--- src/rtl/count_mon_pkg.sv ---
// Shared types for the counter monitor.
//   evt_type_t : two-bit event class carried in the top bits of each record
//   evt_t      : packed record {etype, value} at the nominal counter width
//   CntW/EvtW  : nominal counter width and record width
package count_mon_pkg;

  localparam int unsigned CntW = 4;
  localparam int unsigned EvtW = 2 + CntW;

  typedef enum logic [1:0] {
    Match  = 2'b00,
    WrapUp = 2'b01,
    WrapDn = 2'b10,
    Jump   = 2'b11
  } evt_type_t;

  typedef struct packed {
    evt_type_t        etype;
    logic [CntW-1:0]  value;
  } evt_t;

endpackage

--- src/rtl/evt_fifo.sv ---
// Synchronous FIFO for event records.
//   clk, reset : clock and synchronous active-high reset (empties the FIFO)
//   push, din  : write request and data; accepted when not full, or when full
//                with a same-cycle pop
//   pop, dout  : read request and head data; dout reads 0 while empty
//   full, empty: occupancy status
module evt_fifo #(
  parameter int unsigned WIDTH = 6,
  parameter int unsigned DEPTH = 4
) (
  input  logic             clk,
  input  logic             reset,
  input  logic             push,
  input  logic [WIDTH-1:0] din,
  input  logic             pop,
  output logic [WIDTH-1:0] dout,
  output logic             full,
  output logic             empty
);

  localparam int unsigned AW = (DEPTH > 1) ? $clog2(DEPTH) : 1;
  localparam logic [AW:0] PtrOne = 1;

  // Pointers carry an extra lap bit to tell full from empty.
  logic [AW:0]      wr_ptr_q, rd_ptr_q;
  logic [WIDTH-1:0] mem_q [DEPTH];
  logic             do_push, do_pop;

  always_comb begin
    empty   = (wr_ptr_q == rd_ptr_q);
    full    = (wr_ptr_q[AW] != rd_ptr_q[AW]) &&
              (wr_ptr_q[AW-1:0] == rd_ptr_q[AW-1:0]);
    do_pop  = pop && !empty;
    // When full, the slot being written is the one being popped this edge.
    do_push = push && (!full || do_pop);
    dout    = empty ? '0 : mem_q[rd_ptr_q[AW-1:0]];
  end

  always_ff @(posedge clk) begin
    if (reset) begin
      wr_ptr_q <= '0;
      rd_ptr_q <= '0;
    end else begin
      if (do_push) wr_ptr_q <= wr_ptr_q + PtrOne;
      if (do_pop)  rd_ptr_q <= rd_ptr_q + PtrOne;
    end
  end

  always_ff @(posedge clk) begin
    if (do_push) mem_q[wr_ptr_q[AW-1:0]] <= din;
  end

endmodule

--- src/rtl/count_monitor.sv ---
// Observer for a WIDTH-bit up/down counter. Classifies each sample-to-sample
// transition, queues at most one event record per cycle and keeps a saturating
// wrap tally plus a sticky drop flag.
//   clk, reset           : clock and synchronous active-high reset
//   cnt_in, cmp_val      : counter value and compare value, sampled every cycle
//   clr                  : clears wrap_cnt and overflow (FIFO untouched)
//   evt_valid/ready/data : record stream {type[1:0], value[WIDTH-1:0]}
//   wrap_cnt             : saturating count of wrap-up/wrap-down transitions
//   overflow             : sticky, a record was dropped on a full FIFO
module count_monitor
  import count_mon_pkg::*;
#(
  parameter int unsigned WIDTH  = 4,
  parameter int unsigned DEPTH  = 4,
  parameter int unsigned WRAP_W = 8
) (
  input  logic              clk,
  input  logic              reset,
  input  logic [WIDTH-1:0]  cnt_in,
  input  logic [WIDTH-1:0]  cmp_val,
  input  logic              clr,
  output logic              evt_valid,
  input  logic              evt_ready,
  output logic [WIDTH+1:0]  evt_data,
  output logic [WRAP_W-1:0] wrap_cnt,
  output logic              overflow
);

  localparam logic [WIDTH-1:0]  One     = 1;
  localparam logic [WRAP_W-1:0] WrapOne = 1;

  logic [WIDTH-1:0]  prev_q;
  logic              prev_vld_q;
  logic [WRAP_W-1:0] wrap_cnt_q, wrap_cnt_d;
  logic              overflow_q, overflow_d;

  logic [WIDTH-1:0]  prev_inc, prev_dec;
  logic              is_hold, is_wrap_up, is_wrap_dn, is_step, is_jump, is_match;
  logic              evt_push;
  evt_type_t         evt_type;
  logic [WIDTH+1:0]  evt_rec;

  logic              fifo_full, fifo_empty, fifo_pop;

  // Previous-sample register.
  always_ff @(posedge clk) begin
    if (reset) begin
      prev_q     <= '0;
      prev_vld_q <= 1'b0;
    end else begin
      prev_q     <= cnt_in;
      prev_vld_q <= 1'b1;
    end
  end

  // Transition classification and priority (Jump > Wrap > Match).
  always_comb begin
    prev_inc   = prev_q + One;
    prev_dec   = prev_q - One;
    is_hold    = (cnt_in == prev_q);
    is_wrap_up = (prev_q == '1) && (cnt_in == '0);
    is_wrap_dn = (prev_q == '0) && (cnt_in == '1);
    // Modular +-1 minus the boundary crossings, which are wraps instead.
    is_step    = ((cnt_in == prev_inc) || (cnt_in == prev_dec)) &&
                 !is_wrap_up && !is_wrap_dn;
    is_jump    = !is_hold && !is_step && !is_wrap_up && !is_wrap_dn;
    is_match   = (cnt_in == cmp_val) && !is_hold;

    evt_type = Match;
    evt_push = 1'b0;
    if (prev_vld_q) begin
      if (is_jump) begin
        evt_type = Jump;
        evt_push = 1'b1;
      end else if (is_wrap_up) begin
        evt_type = WrapUp;
        evt_push = 1'b1;
      end else if (is_wrap_dn) begin
        evt_type = WrapDn;
        evt_push = 1'b1;
      end else if (is_match) begin
        evt_type = Match;
        evt_push = 1'b1;
      end
    end
    evt_rec = {evt_type, cnt_in};
  end

  assign fifo_pop = evt_valid && evt_ready;

  evt_fifo #(
    .WIDTH (WIDTH + 2),
    .DEPTH (DEPTH)
  ) u_evt_fifo (
    .clk   (clk),
    .reset (reset),
    .push  (evt_push),
    .din   (evt_rec),
    .pop   (fifo_pop),
    .dout  (evt_data),
    .full  (fifo_full),
    .empty (fifo_empty)
  );

  assign evt_valid = !fifo_empty;

  // Tally and sticky flag; clr wins over a same-cycle update.
  always_comb begin
    wrap_cnt_d = wrap_cnt_q;
    overflow_d = overflow_q;
    if (clr) begin
      wrap_cnt_d = '0;
      overflow_d = 1'b0;
    end else begin
      if (prev_vld_q && (is_wrap_up || is_wrap_dn) && (wrap_cnt_q != '1)) begin
        wrap_cnt_d = wrap_cnt_q + WrapOne;
      end
      if (evt_push && fifo_full && !fifo_pop) begin
        overflow_d = 1'b1;
      end
    end
  end

  always_ff @(posedge clk) begin
    if (reset) begin
      wrap_cnt_q <= '0;
      overflow_q <= 1'b0;
    end else begin
      wrap_cnt_q <= wrap_cnt_d;
      overflow_q <= overflow_d;
    end
  end

  assign wrap_cnt = wrap_cnt_q;
  assign overflow = overflow_q;

endmodule

--- config.mk ---
export PLATFORM = ihp-sg13g2
export DESIGN_NAME = count_monitor
export DESIGN_NICKNAME = d
export VERILOG_FILES = /design/src/rtl/count_mon_pkg.sv /design/src/rtl/evt_fifo.sv /design/src/rtl/count_monitor.sv
export SDC_FILE = /design/constraint.sdc
export NUM_CORES = 1
export LEC_CHECK = 0
export BUFFER_PORTS_ARGS = -buffer_cell sg13g2_buf_2
export CELL_PAD_IN_SITES_DETAIL_PLACEMENT = 1
export CELL_PAD_IN_SITES_GLOBAL_PLACEMENT = 1
export CORE_MARGIN = 20
export CORE_UTILIZATION = 24
export DETAILED_ROUTE_END_ITERATION = 16
export GPL_TIMING_DRIVEN = 0
export PLACE_DENSITY_LB_ADDON = 0.1
export SLEW_MARGIN = 10
export SYNTH_ARGS = -nofsm -noshare
export SYNTH_HDL_FRONTEND = slang
export SYNTH_HIERARCHICAL = 1
export SYNTH_SLANG_ARGS = --single-unit
--- constraint.sdc ---
create_clock -name clk -period 2.07 [get_ports clk]
set_input_delay 0.414 -clock clk [delete_from_list [all_inputs] [get_ports clk]]
set_output_delay 0.414 -clock clk [all_outputs]
set_load 0.1 [all_outputs]
--- ihp-sg13g2_excerpts/config.mk ---
# Some lines of ihp-sg13g2/config.mk
# A value set with ?= is a default, which the design's own settings replace.
export DONT_USE_CELLS += \
sg13g2_lgcp_1 \
sg13g2_sighold \
sg13g2_slgcp_1 \
sg13g2_dfrbp_2
export IO_PLACER_V ?= Metal2
export IO_PLACER_H ?= Metal3
export CORE_MARGIN ?= 17.5
export PLACE_DENSITY ?= 0.65
export MIN_ROUTING_LAYER    ?= Metal2
export MAX_ROUTING_LAYER    ?= Metal5
--- ihp-sg13g2_excerpts/tech.lef ---
# Some lines of ihp-sg13g2/lef/sg13g2_tech.lef
LAYER Metal1
  TYPE ROUTING ;
  DIRECTION HORIZONTAL ;
  PITCH 0.42 ;
  WIDTH 0.16 ;
END Metal1
LAYER Metal2
  TYPE ROUTING ;
  DIRECTION VERTICAL ;
  PITCH 0.48 ;
  WIDTH 0.20 ;
END Metal2
LAYER Metal3
  TYPE ROUTING ;
  DIRECTION HORIZONTAL ;
  PITCH 0.42 ;
  WIDTH 0.20 ;
END Metal3
LAYER Metal4
  TYPE ROUTING ;
  DIRECTION VERTICAL ;
  PITCH 0.48 ;
  WIDTH 0.20 ;
END Metal4
LAYER Metal5
  TYPE ROUTING ;
  DIRECTION HORIZONTAL ;
  PITCH 0.42 ;
  WIDTH 0.20 ;
END Metal5
# Some lines of ihp-sg13g2/lef/sg13g2_stdcell.lef
SITE CoreSite
  CLASS CORE ;
  SIZE 0.48 BY 3.78 ;
END CoreSite
--- ihp-sg13g2_excerpts/setRC.tcl ---
# Some lines of ihp-sg13g2/setRC.tcl
# kohm/um and pF/um, for estimates until the routed wires are extracted.
set_layer_rc -layer Metal2 -resistance 2.53519E-03 -capacitance 1.69121E-04
set_layer_rc -layer Metal3 -resistance 1.54329E-03 -capacitance 1.82832E-04
set_layer_rc -layer Metal4 -resistance 6.31424E-04 -capacitance 1.66454E-04
set_layer_rc -layer Metal5 -resistance 6.84051E-04 -capacitance 8.57431E-05
set_wire_rc -signal -resistance 2.07259E-03 -capacitance 1.73072E-04
set_wire_rc -clock -resistance 2.48603E-03 -capacitance 1.44812E-04
--- ihp-sg13g2_excerpts/cells.lib ---
/* Excerpt of the cell library that the flow read, with its values unchanged. It holds, for a
   selection of cell families, the type with the most instances after synthesis of the first run.
   Some cells of the worst setup path after layout of the first run are included. Delay tables are
   given for some arcs of that path. Where several tables fit an arc's edges, the slowest sets its
   delay; tables that set no delay on this path are left out. Other cells, attributes and tables are
   omitted. */
/* ihp-sg13g2/lib/sg13g2_stdcell_typ_1p20V_25C.lib */
library (sg13g2_stdcell_typ_1p20V_25C) {
  delay_model : table_lookup;
  capacitive_load_unit (1,pf);
  leakage_power_unit : "1pW";
  time_unit : "1ns";
  voltage_unit : "1V";
  nom_temperature : 25;
  nom_voltage : 1.2;
  operating_conditions (sg13g2_stdcell_typ_1p20V_25C) {
    process : 1;
    temperature : 25;
    voltage : 1.2;
  }
  lu_table_template (TIMING_DELAY_7x7ds1) {
    variable_1 : input_net_transition;
    variable_2 : total_output_net_capacitance;
  }
  cell (sg13g2_a22oi_1) {
    area : 10.8486;
    pin (Y) {
      direction : "output";
      function : "!((A1*A2)+(B1*B2))";
      timing () {
        related_pin : "B1";
        timing_sense : negative_unate;
        timing_type : combinational;
        when : "(A1 * !A2)";
        cell_fall (TIMING_DELAY_7x7ds1) {
          index_1 ("0.0186, 0.0966, 0.174, 0.3294, 0.6408, 1.263, 2.5074");
          index_2 ("0.001, 0.0234, 0.039, 0.0648, 0.108, 0.18, 0.3");
          values ( \
            "0.0392895, 0.132523, 0.196442, 0.30198, 0.478713, 0.772767, 1.26256", \
            "0.0650739, 0.169775, 0.234439, 0.340291, 0.517098, 0.811561, 1.30114", \
            "0.0807496, 0.201356, 0.269038, 0.376183, 0.553323, 0.847641, 1.33809", \
            "0.101953, 0.253105, 0.329126, 0.443632, 0.624518, 0.919581, 1.40981", \
            "0.129183, 0.333669, 0.427206, 0.559187, 0.756708, 1.06264, 1.55541", \
            "0.164868, 0.452975, 0.575339, 0.742205, 0.976654, 1.3183, 1.8381", \
            "0.213162, 0.613124, 0.787726, 1.0131, 1.31454, 1.73101, 2.32556" \
          );
        }
      }
    }
    pin (A1) {
      direction : "input";
      capacitance : 0.00310361;
      rise_capacitance : 0.00308057;
      fall_capacitance : 0.00312665;
    }
    pin (A2) {
      direction : "input";
      capacitance : 0.00309569;
      rise_capacitance : 0.00314706;
      fall_capacitance : 0.00304433;
    }
    pin (B1) {
      direction : "input";
      capacitance : 0.00303787;
      rise_capacitance : 0.00317505;
      fall_capacitance : 0.0029007;
    }
    pin (B2) {
      direction : "input";
      capacitance : 0.00301539;
      rise_capacitance : 0.00307879;
      fall_capacitance : 0.002952;
    }
  }
  cell (sg13g2_buf_8) {
    area : 23.5872;
    pin (X) {
      direction : "output";
      function : "A";
      timing () {
        related_pin : "A";
        timing_sense : positive_unate;
        timing_type : combinational;
        cell_rise (TIMING_DELAY_7x7ds1) {
          index_1 ("0.0186, 0.0966, 0.174, 0.3294, 0.6408, 1.263, 2.5074");
          index_2 ("0.001, 0.1872, 0.312, 0.5184, 0.864, 1.44, 2.4");
          values ( \
            "0.0558704, 0.128711, 0.172578, 0.244419, 0.365035, 0.565099, 0.898737", \
            "0.0936785, 0.167695, 0.211413, 0.283443, 0.403843, 0.604508, 0.938082", \
            "0.118276, 0.194256, 0.23788, 0.309986, 0.430223, 0.630608, 0.964049", \
            "0.153844, 0.234287, 0.277558, 0.348997, 0.468887, 0.668695, 1.00243", \
            "0.202884, 0.292883, 0.335451, 0.406911, 0.526009, 0.725633, 1.05896", \
            "0.269509, 0.377137, 0.419155, 0.489546, 0.608051, 0.806617, 1.13888", \
            "0.359444, 0.487487, 0.536873, 0.606497, 0.725066, 0.923544, 1.25452" \
          );
        }
      }
    }
    pin (A) {
      direction : "input";
      capacitance : 0.00856578;
      rise_capacitance : 0.00870885;
      fall_capacitance : 0.00842272;
    }
  }
  cell (sg13g2_dfrbpq_1) {
    area : 48.9888;
    cell_leakage_power : 510.516;
    pin (Q) {
      direction : "output";
      function : "IQ";
    }
    pin (CLK) {
      direction : "input";
      capacitance : 0.00276968;
      rise_capacitance : 0.00296935;
      fall_capacitance : 0.00253673;
    }
    pin (D) {
      direction : "input";
      capacitance : 0.00141962;
      rise_capacitance : 0.00140953;
      fall_capacitance : 0.00142972;
    }
    pin (RESET_B) {
      direction : "input";
      capacitance : 0.00508666;
      rise_capacitance : 0.00509659;
      fall_capacitance : 0.00507838;
    }
    ff (IQ,IQN) {
      clear : "RESET_B'";
      clocked_on : "CLK";
      next_state : "D";
    }
  }
  cell (sg13g2_inv_1) {
    area : 5.4432;
    cell_leakage_power : 63.0032;
    pin (Y) {
      direction : "output";
      function : "!(A)";
    }
    pin (A) {
      direction : "input";
      capacitance : 0.00286745;
      rise_capacitance : 0.0029192;
      fall_capacitance : 0.00281571;
    }
  }
  cell (sg13g2_mux2_1) {
    area : 18.144;
    cell_leakage_power : 246.339;
    pin (X) {
      direction : "output";
      function : "(!S*A0)+(S*A1)";
    }
    pin (A0) {
      direction : "input";
      capacitance : 0.00278055;
      rise_capacitance : 0.00282301;
      fall_capacitance : 0.00273808;
    }
    pin (A1) {
      direction : "input";
      capacitance : 0.00288461;
      rise_capacitance : 0.0029269;
      fall_capacitance : 0.00284232;
    }
    pin (S) {
      direction : "input";
      capacitance : 0.00505031;
      rise_capacitance : 0.00509659;
      fall_capacitance : 0.00500403;
    }
  }
  cell (sg13g2_nor2_1) {
    area : 7.2576;
    cell_leakage_power : 82.9235;
    pin (Y) {
      direction : "output";
      function : "!(A+B)";
    }
    pin (A) {
      direction : "input";
      capacitance : 0.00304068;
      rise_capacitance : 0.00301218;
      fall_capacitance : 0.00306918;
    }
    pin (B) {
      direction : "input";
      capacitance : 0.00291906;
      rise_capacitance : 0.00299277;
      fall_capacitance : 0.00284534;
    }
  }
  cell (sg13g2_xnor2_1) {
    area : 14.5152;
    pin (Y) {
      direction : "output";
      function : "!(A^B)";
      timing () {
        related_pin : "B";
        timing_sense : positive_unate;
        timing_type : combinational;
        when : "A";
        cell_fall (TIMING_DELAY_7x7ds1) {
          index_1 ("0.0186, 0.0966, 0.174, 0.3294, 0.6408, 1.263, 2.5074");
          index_2 ("0.001, 0.0234, 0.039, 0.0648, 0.108, 0.18, 0.3");
          values ( \
            "0.0719399, 0.16319, 0.226812, 0.332832, 0.510714, 0.807499, 1.30246", \
            "0.103958, 0.197621, 0.261463, 0.36738, 0.544958, 0.841922, 1.3369", \
            "0.124748, 0.219568, 0.283388, 0.389361, 0.566959, 0.863857, 1.35867", \
            "0.154555, 0.252014, 0.315671, 0.421833, 0.598694, 0.895938, 1.39053", \
            "0.19492, 0.296388, 0.360298, 0.466335, 0.643191, 0.939194, 1.43381", \
            "0.244924, 0.354675, 0.419307, 0.524735, 0.701758, 0.997893, 1.49123", \
            "0.304219, 0.432399, 0.497355, 0.60497, 0.782212, 1.07803, 1.5721" \
          );
        }
      }
    }
    pin (A) {
      direction : "input";
      capacitance : 0.00562179;
      rise_capacitance : 0.00565498;
      fall_capacitance : 0.0055886;
    }
    pin (B) {
      direction : "input";
      capacitance : 0.00508831;
      rise_capacitance : 0.00510961;
      fall_capacitance : 0.00506701;
    }
  }
}
* Cells and area after synthesis of the first run, for the excerpt's cell types *
instances and area
  cell type                      count  total area (um^2)
  dfrbpq_1                       46     2253.5
  mux2_1                         30     544.3
  nor2_1                         18     130.6
  inv_1                          11     59.9
  xnor2_1                        7      101.6
  a22oi_1                        3      32.5
  types not in the excerpt (25)  105    1270.1
  total                          220    4392.5

* Cell delays on the worst setup path of the routed design of the first run *
Extracted parasitics: loads include the wires, and delays are computed at the effective capacitance, not at the whole load.

start of the path
  path kind = input port to flip-flop
  input arrival = 0.4140 ns

arcs
  cell type  arc      edge in and out  input wire delay (ns)  input transition (ns)  load (pF)  cell delay (ns)  arrival at the output (ns)
  buf_2      A -> X   fall -> fall     0.0000                 0.0001                 0.0124     0.0676           0.4817
  buf_2      A -> X   fall -> fall     0.0001                 0.0307                 0.0407     0.1197           0.6015
  xnor2_1    B -> Y   fall -> fall     0.0004                 0.0746                 0.0091     0.1285           0.7304
  and3_1     C -> X   fall -> fall     0.0001                 0.0752                 0.0065     0.1116           0.8420
  nor4_2     A -> Y   fall -> rise     0.0000                 0.0324                 0.0113     0.1778           1.0198
  a22oi_1    B1 -> Y  rise -> fall     0.0002                 0.1528                 0.0125     0.1361           1.1561
  a21oi_2    A2 -> Y  fall -> rise     0.0002                 0.1058                 0.0205     0.1406           1.2969
  or2_1      A -> X   rise -> rise     0.0003                 0.1154                 0.0255     0.1716           1.4688
  nand2_1    B -> Y   rise -> fall     0.0004                 0.1099                 0.0105     0.1082           1.5774
  nor3_2     B -> Y   fall -> rise     0.0001                 0.0800                 0.0165     0.1545           1.7321
  buf_8      A -> X   rise -> rise     0.0002                 0.1371                 0.0578     0.1288           1.8611
  mux2_1     S -> X   rise -> fall     0.0017                 0.0450                 0.0020     0.1528           2.0156

at the end point
  arrival time = 2.0157 ns
  required time = 2.1887 ns
  slack = 0.1730 ns

==> flow_summary.yaml, run 1 <==
yosys:
  syn_area_per_cell_um2: 20.0
  ys_ff_latch: 46
  ys_types: 31
  ys_warn_count: 4
  synth_area_um2: 4390
  yosysSeqAreaShare_pct: 51.3
  netlist_instances: 220
grt:
  grt_usage_pct: 3.85
  grt_start_max_net_pins: 9
  grt_pass1_vias: 1876
  antenna_found_initial: 0
  grt.overflow.total: 0
  grt_pass1_wl_um: 12800
floorplanning:
  io_pins: 28
  die_w_um: 175
  start_util_pct: 24.6
  rows: 35
  dieArea_um2: 30700
  chipHeight_um: 175
  tap_cells: 0
  core_um2: 17800
route:
  via_per_inst: 5.28
  routedWlPerCell_um: 26.2
  post-route-drc-count: 0
  drt_wl_total_um: 8270
  drt_iter0_markers: 40
  drtPass1Iterations: 4
  final_antenna_net_count: 0
  via_count: 1669
place:
  dpl_cell_area_um2: 5010
  pre_cts_ws_ns: -0.553
  dp_hpwl_um: 6170
  gp_congestion: 0.470
  post-place-cells: 298
  io_buffer_count: 27
final_layout:
  finalInstanceArea_um2: 5250
  drive_gt1_share_pct: 15.8
  final_nets: 328
  final_core_util_pct: 29.4
  multi_input_area_um2: 2020
  fillerInstances: 1289
  antenna_cells: 0
  layout.cells.non_filler: 316
  seqCellArea_um2: 2250
  areaGrowthSynthToFinish_pct: 19.4
clock_tree:
  tritoncts: "done"
  cts.reportedPaths.clkPinSlew_ns: 0.05
  clock-sinks: 46
  insertion_delay_ns: 0.24
  cts_buffers: 9
  htree_levels: 3
  cts-root-buf: "buf_4"
  cts_max_path_buffers: 2
setup_path:
  cp.required_ns: 2.19
  startpoint_type: "primary input"
  crit_type: "in2reg"
  endpoint_kind: "register"
  critPathArrivalTime_ns: 2.02
  critPathMaxFanout: 8
sta:
  finClkSkew_ns: 0.00736
  rsz0062_at_grt: "false"
  fmax_mhz: 527
  finalCritPeriodShare_pct: 91.6
  finalCriticalPeriod_ns: 1.90
  finalSetupTns_ns: 0
  drv_fanout: 0
  setup_viol: 0
  worstMarginPinSlew_ns: 0.373
  maxSlewViolCount: 0
  relSlewSlack_pct: 85.1
  setup_ws_ns: 0.173
  finalHoldViolations: 0
power:
  ir_worst_vdd_mv: 4.91
  p_leak_nw: 779
  powerDensity_nw_per_um2: 437
job:
  max-cap-violations: 0
min_path:
  hold_path.class: "reg2reg"
outcome:
  status: "complete, no violations"
worst paths after layout:
kind	startpoint	end	slack, ns	cells past startpoint
max	cnt_in[2]	u_evt_fifo/mem_q[3][2]$_DFFE_PP_	0.17	12
min	wrap_cnt[7]$_SDFFE_PP0P_	wrap_cnt[7]$_SDFFE_PP0P_	0.32	2
max reg2reg	u_evt_fifo/rd_ptr_q[0]$_SDFFE_PP0P_	u_evt_fifo/mem_q[0][0]$_DFFE_PP_	0.23	11
min reg2reg	wrap_cnt[7]$_SDFFE_PP0P_	wrap_cnt[7]$_SDFFE_PP0P_	0.32	2
report_power, final:
part	switching (mW)	total (mW)	internal (mW)
combinational	0.226	0.418	0.191
clock	0.212	0.376	0.163
sequential	0.0593	1.50	1.44
total	0.497	2.29	1.80
cells in the final DEF, fill, tap and decap left out, drive strengths merged, types with 6 or more instances in the layout:
cell type   n
xnor2       7
tiehi      46
buf        58
inv        13
nand4       6
nor2       18
and2        9
mux4        6
nand2       6
mux2       30
nor2b      10
nand2b     11
dfrbpq     46
xor2        9
flip-flops by register name, summed over array words and instances (netlist names), named ones only:
register and flops:
u_evt_fifo/mem_q 24, u_evt_fifo/wr_ptr_q 3, prev_vld_q 1, wrap_cnt 8, overflow 1, u_evt_fifo/rd_ptr_q 3
prev_q 4
synthesized netlist by cell type:
master | instances | area, um2
nor2b_1 | 10 | 90.7
nor3_1 | 4 | 36.3
mux4_1 | 6 | 229
nor4_1 | 3 | 32.7
nand2_1 | 6 | 43.5
nand4_1 | 6 | 65.3
nand2b_2 | 3 | 43.5
nor3_2 | 1 | 16.3
and2_1 | 9 | 81.6
a21oi_1 | 5 | 45.4
and3_1 | 3 | 38.1
dfrbpq_1 | 46 | 2250
nand2b_1 | 8 | 72.6
a21o_1 | 3 | 38.1
or2_1 | 3 | 27.2
o21ai_1 | 2 | 18.1
mux2_1 | 30 | 544
xnor2_1 | 7 | 102
and4_1 | 4 | 58.1
nand3_1 | 5 | 45.4
or4_1 | 2 | 29.0
xor2_1 | 9 | 131
inv_1 | 11 | 59.9
nor2_1 | 18 | 131
a221oi_1 | 1 | 14.5
buf_1 | 5 | 36.3
a22oi_1 | 3 | 32.5
tiehi | 2 | 14.5
buf_2 | 1 | 9.07
buf_4 | 2 | 29.0
nand3b_1 | 2 | 25.4
metrics by stage:
stage | hold slack (ns) | total power [mW]
5_1_grt | 0.329 | 2.40
2_1_floorplan | 0.299 | 1.83
6_report | 0.319 | 2.29
3_5_place_dp | 0.310 | 1.93
3_3_place_gp | 0.300 | 1.93
4_1_cts | 0.326 | 2.32
kinds of logic (layout without fill, tap and decap cells):
kind of cell,Yosys count,in the layout,synth area share (%)
buf+inv,19,71,3.06
compound gates,14,14,3.38
other cells,2,46,0.330
flops,46,46,51.3
simple gates,87,87,19.0
mux,36,36,17.6
xor+xnor,16,16,5.29
worst max-delay path, cell delays in order:
cell and delay [ns]:
buf_2 0.07, buf_2 0.12, xnor2_1 0.13, and3_1 0.11
nor4_2 0.18, a22oi_1 0.14, a21oi_2 0.14, or2_1 0.17
nand2_1 0.11, nor3_2 0.15, buf_8 0.13, mux2_1 0.15
layer usage:
metal / global-route usage, % / wire (um)
Metal4: 0 / 0
Metal2: 9.31 / 4570
Metal5: 0 / 0
Metal3: 6.43 / 3700
layout make-up:
type	instances	area share (%)
Buffer	8	1.42
Clock buffer	9	2.49
Clock inverter	2	0.208
Inverter	11	1.14
Multi-Input combinational cell	153	38.4
Sequential cell	46	43.0
Tie cell	46	6.36
Timing Repair Buffer	41	6.99
timing repair:
action | CTS | global route
setup endpoints to repair | 25 | 26
gates resized for setup | 1 | 5
setup buffers | 2 | 5
pin swaps | 1 | 1
hold buffers | 0 | 0
Note: power is estimated with default switching activity, not from simulation.
==> inputs of run 2 (changes only) <==
Settings changed: ABC_AREA set to 1, CORE_MARGIN 20 to 25.
==> run 2 against run 1 <==
- critical path depth decreased by 4
- combinational power is 62% higher
- clock skew shrank 0.0040 ns
- cell count rose by 34%
- sequential power rose by 4%
- flip-flop and latch count unchanged
- critical path type is now reg2out
==> flow_summary.yaml, run 2 <==
final_layout:
  largest_register_ffs: 24
  final_cell_mix: "nand2_1 (74), tiehi (46), dfrbpq_1 (45)"
  antenna_cells: 0
  drive_gt1_share_pct: 18.7
  multi_input_area_um2: 2200
  final_nets: 435
  fillerInstances: 1509
  final_core_util_pct: 28.9
  seqCellArea_um2: 2260
  finalInstanceArea_um2: 5710
  layout.cells.non_filler: 423
  areaGrowthSynthToFinish_pct: 18.2
  final_common_cell: "nand2_1"
sta:
  maxSlewViolCount: 0
  finalSetupTns_ns: 0
  rsz0062_at_grt: "false"
  worstMarginPinSlew_ns: 0.363
  finalCritPeriodShare_pct: 91.9
  fmax_mhz: 526
  setup_ws_ns: 0.168
  setup_viol: 0
  finalCriticalPeriod_ns: 1.90
  whs_ns: 0.286
  finClkSkew_ns: 0.00335
  relSlewSlack_pct: 85.5
  drv_fanout: 0
  finalHoldViolations: 0
yosys:
  synth_area_um2: 4830
  synth_top_area_cell: "dfrbpq_1"
  syn_area_per_cell_um2: 14.6
  ys_warn_count: 4
  synthTopCellsByArea: "dfrbpq_1 (47%), nand2_1 (11%), nand4_1 (4.3%)"
  ys_top_cells_by_count: "nand2_1 (75), dfrbpq_1 (46), inv_1 (31)"
  ys_types: 29
  synth_top_area_share_pct: 46.6
  synth_ff_type: "dfrbpq_1"
  yosysSeqAreaShare_pct: 46.6
  netlist_instances: 332
  synth_most_common_cell: "nand2_1"
  ys_ff_latch: 46
power:
  pwr-share-comb_pct: 24.2
  p_sw_share_pct: 27.1
  ir_worst_vdd_mv: 18.2
  p_switching_mw: 0.758
  powerDensity_nw_per_um2: 489
  clkPwrFrac_pct: 20.1
  p_int_mw: 2.03
  p_leak_nw: 857
  power_frac_seq_pct: 55.7
  power.total_mw: 2.79
floorplanning:
  chipHeight_um: 192
  io_pins: 28
  start_util_pct: 24.5
  die_w_um: 192
  rows: 37
  dieArea_um2: 36800
  core_um2: 19700
  tap_cells: 0
route:
  drt_wl_total_um: 10400
  routedWlPerCell_um: 24.5
  drt-metal2-wl_um: 5370
  post-route-drc-count: 0
  drt_iter0_markers: 95
  via_count: 2255
  metal3_length_um: 4960
  final_antenna_net_count: 0
  drtPass1Iterations: 4
  via_per_inst: 5.33
  wl_metal4_um: 48
grt:
  grt_pass1_vias: 2608
  grt_usage_pct: 4.14
  antenna_found_initial: 0
  grt_start_max_net_pins: 9
  grt.overflow.total: 0
  grt_pass1_wl_um: 16700
setup_path:
  cpMaxStageDelayCell: "dfrbpq_2"
  critPathMaxFanout: 8
  endpoint_kind: "primary output"
  cp.required_ns: 1.66
  crit_type: "reg2out"
  startpoint_type: "register"
  critPathArrivalTime_ns: 1.49
  r2r-start: "u_evt_fifo/wr_ptr_q[1]$_SDFFE_PP0P_"
  crit_chain: "inv_1 > buf_1 > buf_1 > buf_2 > o21ai_1 > a22oi_1 > nor2_1 > buf_4"
  cp_common_cell: "buf_1"
  critPathMaxStageDelay_ns: 0.25
clock_tree:
  clock-sinks: 46
  cts_buffers: 9
  cts_max_path_buffers: 2
  insertion_delay_ns: 0.18
  cts.reportedPaths.clkPinSlew_ns: 0.03
  cts_setup_buffers: 0
  htree_levels: 3
  cts-root-buf: "buf_8"
  tritoncts: "done"
place:
  io_buffer_count: 27
  dpl_cell_area_um2: 5470
  dp_hpwl_um: 8230
  pre_cts_ws_ns: -0.177
  gp_congestion: 0.468
  post-place-cells: 413
min_path:
  hold_path.class: "reg2reg"
  hold_path_startpoint: "u_evt_fifo/mem_q[2][5]$_DFFE_PP_"
job:
  max-cap-violations: 0
outcome:
  status: "complete, no violations"
-- run 2: cell types whose count changed after synthesis, sizes merged, moves of 4 or more --
cell | previous run | this run
and4 | 4 | 0
mux4 | 6 | 0
o21ai | 2 | 13
nand3 | 5 | 14
a21oi | 5 | 21
and2 | 9 | 2
nor2 | 18 | 37
inv | 11 | 36
nand2 | 6 | 83
nand4 | 6 | 19
mux2 | 30 | 0
-- run 2: cell type report --
type	count	area share, %
Inverter	36	3.65
Sequential cell	46	39.5
Timing Repair Buffer	37	5.91
Clock inverter	2	0.191
Clock buffer	9	3.72
Buffer	10	2.73
Tie cell	46	5.85
Multi-Input combinational cell	237	38.4
-- run 2: critical path, delay by kind of cell, from the launching register on --
kind / cells / cell delay (ns)
AOI/OAI and AO/OA: 2 / 0.25
buffers and inverters: 5 / 0.73
DFF: 1 / 0.25
and+or+nand+nor: 1 / 0.08
-- run 2: final timing paths --
kind                                    endpoint  slack [ns]  depth (start not counted)
max                                  evt_data[3]        0.17                          8
min             u_evt_fifo/mem_q[2][5]$_DFFE_PP_        0.29                          2
max reg2reg  u_evt_fifo/wr_ptr_q[1]$_SDFFE_PP0P_        0.27                         14
min reg2reg     u_evt_fifo/mem_q[2][5]$_DFFE_PP_        0.29                          2
-- run 2: repair_timing --
| action | CTS | global route |
|---|---|---|
| endpoints found under the setup margin | 3 | 13 |
| gates resized for setup | 4 | 3 |
| hold buffers | 0 | 0 |
-- run 2: power groups by stage --
stage | clock network, mW | registers [mW] | logic [mW]
global route | 0.628 | 1.57 | 0.765
finish | 0.560 | 1.56 | 0.677
detailed placement | 0 | 1.57 | 0.681
CTS | 0.594 | 1.56 | 0.694
floorplan | 0 | 1.55 | 0.506
global placement | 0 | 1.56 | 0.657
-- run 2: routing by layer --
metal	global-route usage, %	share of wire [%]	up-vias
Metal1	-	-	1249
Metal2	9.64	52	996
Metal3	7.16	48	10
Metal4	0	0.46	0
Metal5	0	0	-
-- run 2: kinds of logic after synthesis --
family                    count (synthesis)  share of synthesized area, %
buffers and inverters                    47                          7.70
DFF                                      46                          46.6
xor gates and xnor gates                 15                          4.51
and+or+nand+nor                         181                          32.3
other                                     2                         0.300
AOI/OAI and AO/OA                        41                          8.60
==> inputs of run 3 (changes only) <==
Settings changed: CORE_MARGIN 25 to 24.
==> run 3 against run 2 <==
- cell count unchanged
- die area decreased by 2.1%
- sequential power barely moved
- register-to-register slack better by 0.04 ns
- hold slack barely moved
- clock power hardly changed
- setup slack gained 0.038 ns
- global-route usage is 0.15 points lower
- flip-flop and latch count unchanged
- critical path depth stayed put
- sequential share of layout area is 0.094 points lower
==> flow_summary.yaml, run 3 (synthesis gave the netlist of run 2 again) <==
clock_tree:
  cts_max_path_buffers: 2
  cts_setup_buffers: 0
  tritoncts: "done"
  insertion_delay_ns: 0.18
  cts.reportedPaths.clkPinSlew_ns: 0.03
  htree_levels: 3
  cts_buffers: 9
  ctsHoldBuffers: 0
  clock-sinks: 46
  cts-root-buf: "buf_8"
route:
  wl_metal4_um: 10
  post-route-drc-count: 0
  drtPass1Iterations: 4
  metal3_length_um: 4860
  via_count: 2257
  final_antenna_net_count: 0
  routedWlPerCell_um: 24.4
  drt_iter0_markers: 57
  drt-metal2-wl_um: 5440
  via_per_inst: 5.34
  drt_wl_total_um: 10300
final_layout:
  final_cell_mix: "nand2_1 (74), dfrbpq_1 (46), tiehi (46)"
  fillerInstances: 1450
  antenna_cells: 0
  largest_register_ffs: 24
  final_core_util_pct: 29.7
  drive_gt1_share_pct: 18.7
  areaGrowthSynthToFinish_pct: 18.4
  final_common_cell: "nand2_1"
  final_nets: 435
grt:
  grt_start_max_net_pins: 9
  antenna_found_initial: 0
  grt_pass1_wl_um: 16000
  grt_pass1_vias: 2578
  grt.overflow.total: 0
  grt_usage_pct: 3.99
power:
  ir_worst_vdd_mv: 4.03
  powerDensity_nw_per_um2: 488
  pwr-share-comb_pct: 24.2
  p_int_mw: 2.03
  p_leak_nw: 830
  power_frac_seq_pct: 55.7
  clkPwrFrac_pct: 20.1
  p_sw_share_pct: 27.0
  p_switching_mw: 0.753
place:
  dp_hpwl_um: 8280
  io_buffer_count: 27
  gp_congestion: 0.468
sta:
  worstMarginPinSlew_ns: 0.347
  setup_viol: 0
  drv_fanout: 0
  rsz0062_at_grt: "false"
  maxSlewViolCount: 0
  finalSetupTns_ns: 0
  finalCriticalPeriod_ns: 1.86
  fmax_mhz: 537
  relSlewSlack_pct: 86.2
  finClkSkew_ns: 0.00494
  finalHoldViolations: 0
  finalCritPeriodShare_pct: 90.0
floorplanning:
  rows: 36
  chipHeight_um: 190
  io_pins: 28
  dieArea_um2: 36100
  tap_cells: 0
  core_um2: 19300
  start_util_pct: 25.1
  die_w_um: 190
setup_path:
  startpoint_type: "register"
  endpoint_kind: "primary output"
  cp.required_ns: 1.66
  crit_type: "reg2out"
  critPathMaxFanout: 8
  worstRegToRegCells: 14
  critPathArrivalTime_ns: 1.45
min_path:
  hold_path.class: "reg2reg"
  hold_path_depth: 2
outcome:
  status: "complete, no violations"
job:
  max-cap-violations: 0
==> run 3: final cells by class <==
cell class,count,area (um2),area share [%]
clock inverters,2,10.9,0.190
tie cells,46,334,5.84
inverters,36,209,3.65
flip-flops and latches,46,2250,39.4
multi-input cells,237,2210,38.6
clock buffers,9,212,3.71
repair buffers,37,337,5.90
plain buffers,10,156,2.73
==> run 3: per-stage QoR <==
stage          hold slack, ns  std cells  power (mW)  setup slack [ns]  instance area (um2)
4_1_cts                 0.289        424        2.82            0.0353                 5690
6_report                0.286        423        2.79             0.206                 5720
3_3_place_gp            0.276        403        2.22            0.0420                 5400
5_1_grt                 0.304        423        2.95            0.0485                 5720
2_1_floorplan           0.264        376        2.05             0.370                 5150
3_5_place_dp            0.279        413        2.24            -0.150                 5470
==> run 3: power by group through the flow <==
stage / registers, mW / logic, mW / clock network [mW]
final: 1.55 / 0.674 / 0.560
after global routing: 1.57 / 0.756 / 0.619
after CTS: 1.56 / 0.679 / 0.589
after detailed placement: 1.57 / 0.677 / 0
after global placement: 1.56 / 0.654 / 0
after floorplan: 1.55 / 0.506 / 0
==> run 3: per-layer routing <==
metal | up-vias | share of wire [%] | global-route usage [%]
Metal5 | - | 0 | 0
Metal1 | 1251 | - | -
Metal3 | 6 | 47 | 7.11
Metal2 | 1000 | 53 | 9.03
Metal4 | 0 | 0.097 | 0
==> run 3: timing repair <==
item	CTS	global route
hold endpoints to repair	0	0
gates resized for setup	0	7
setup endpoints to repair	0	8
==> run 3: worst paths after layout <==
kind	from	to	slack [ns]
worst max-delay path	register	evt_data[4]	0.21
worst min-delay path	u_evt_fifo/mem_q[0][2]$_DFFE_PP_	u_evt_fifo/mem_q[0][2]$_DFFE_PP_	0.29
worst max register to register	u_evt_fifo/wr_ptr_q[1]$_SDFFE_PP0P_	u_evt_fifo/wr_ptr_q[1]$_SDFFE_PP0P_	0.31
worst min register to register	u_evt_fifo/mem_q[0][2]$_DFFE_PP_	u_evt_fifo/mem_q[0][2]$_DFFE_PP_	0.29
==> run 3: critical path, stage by stage (launching register included) <==
cell and delay (ns):
dfrbpq_1 0.27, inv_1 0.07, buf_1 0.16, buf_1 0.13, buf_2 0.14, o21ai_1 0.15, a22oi_1 0.08, nor2_1 0.08
buf_4 0.18
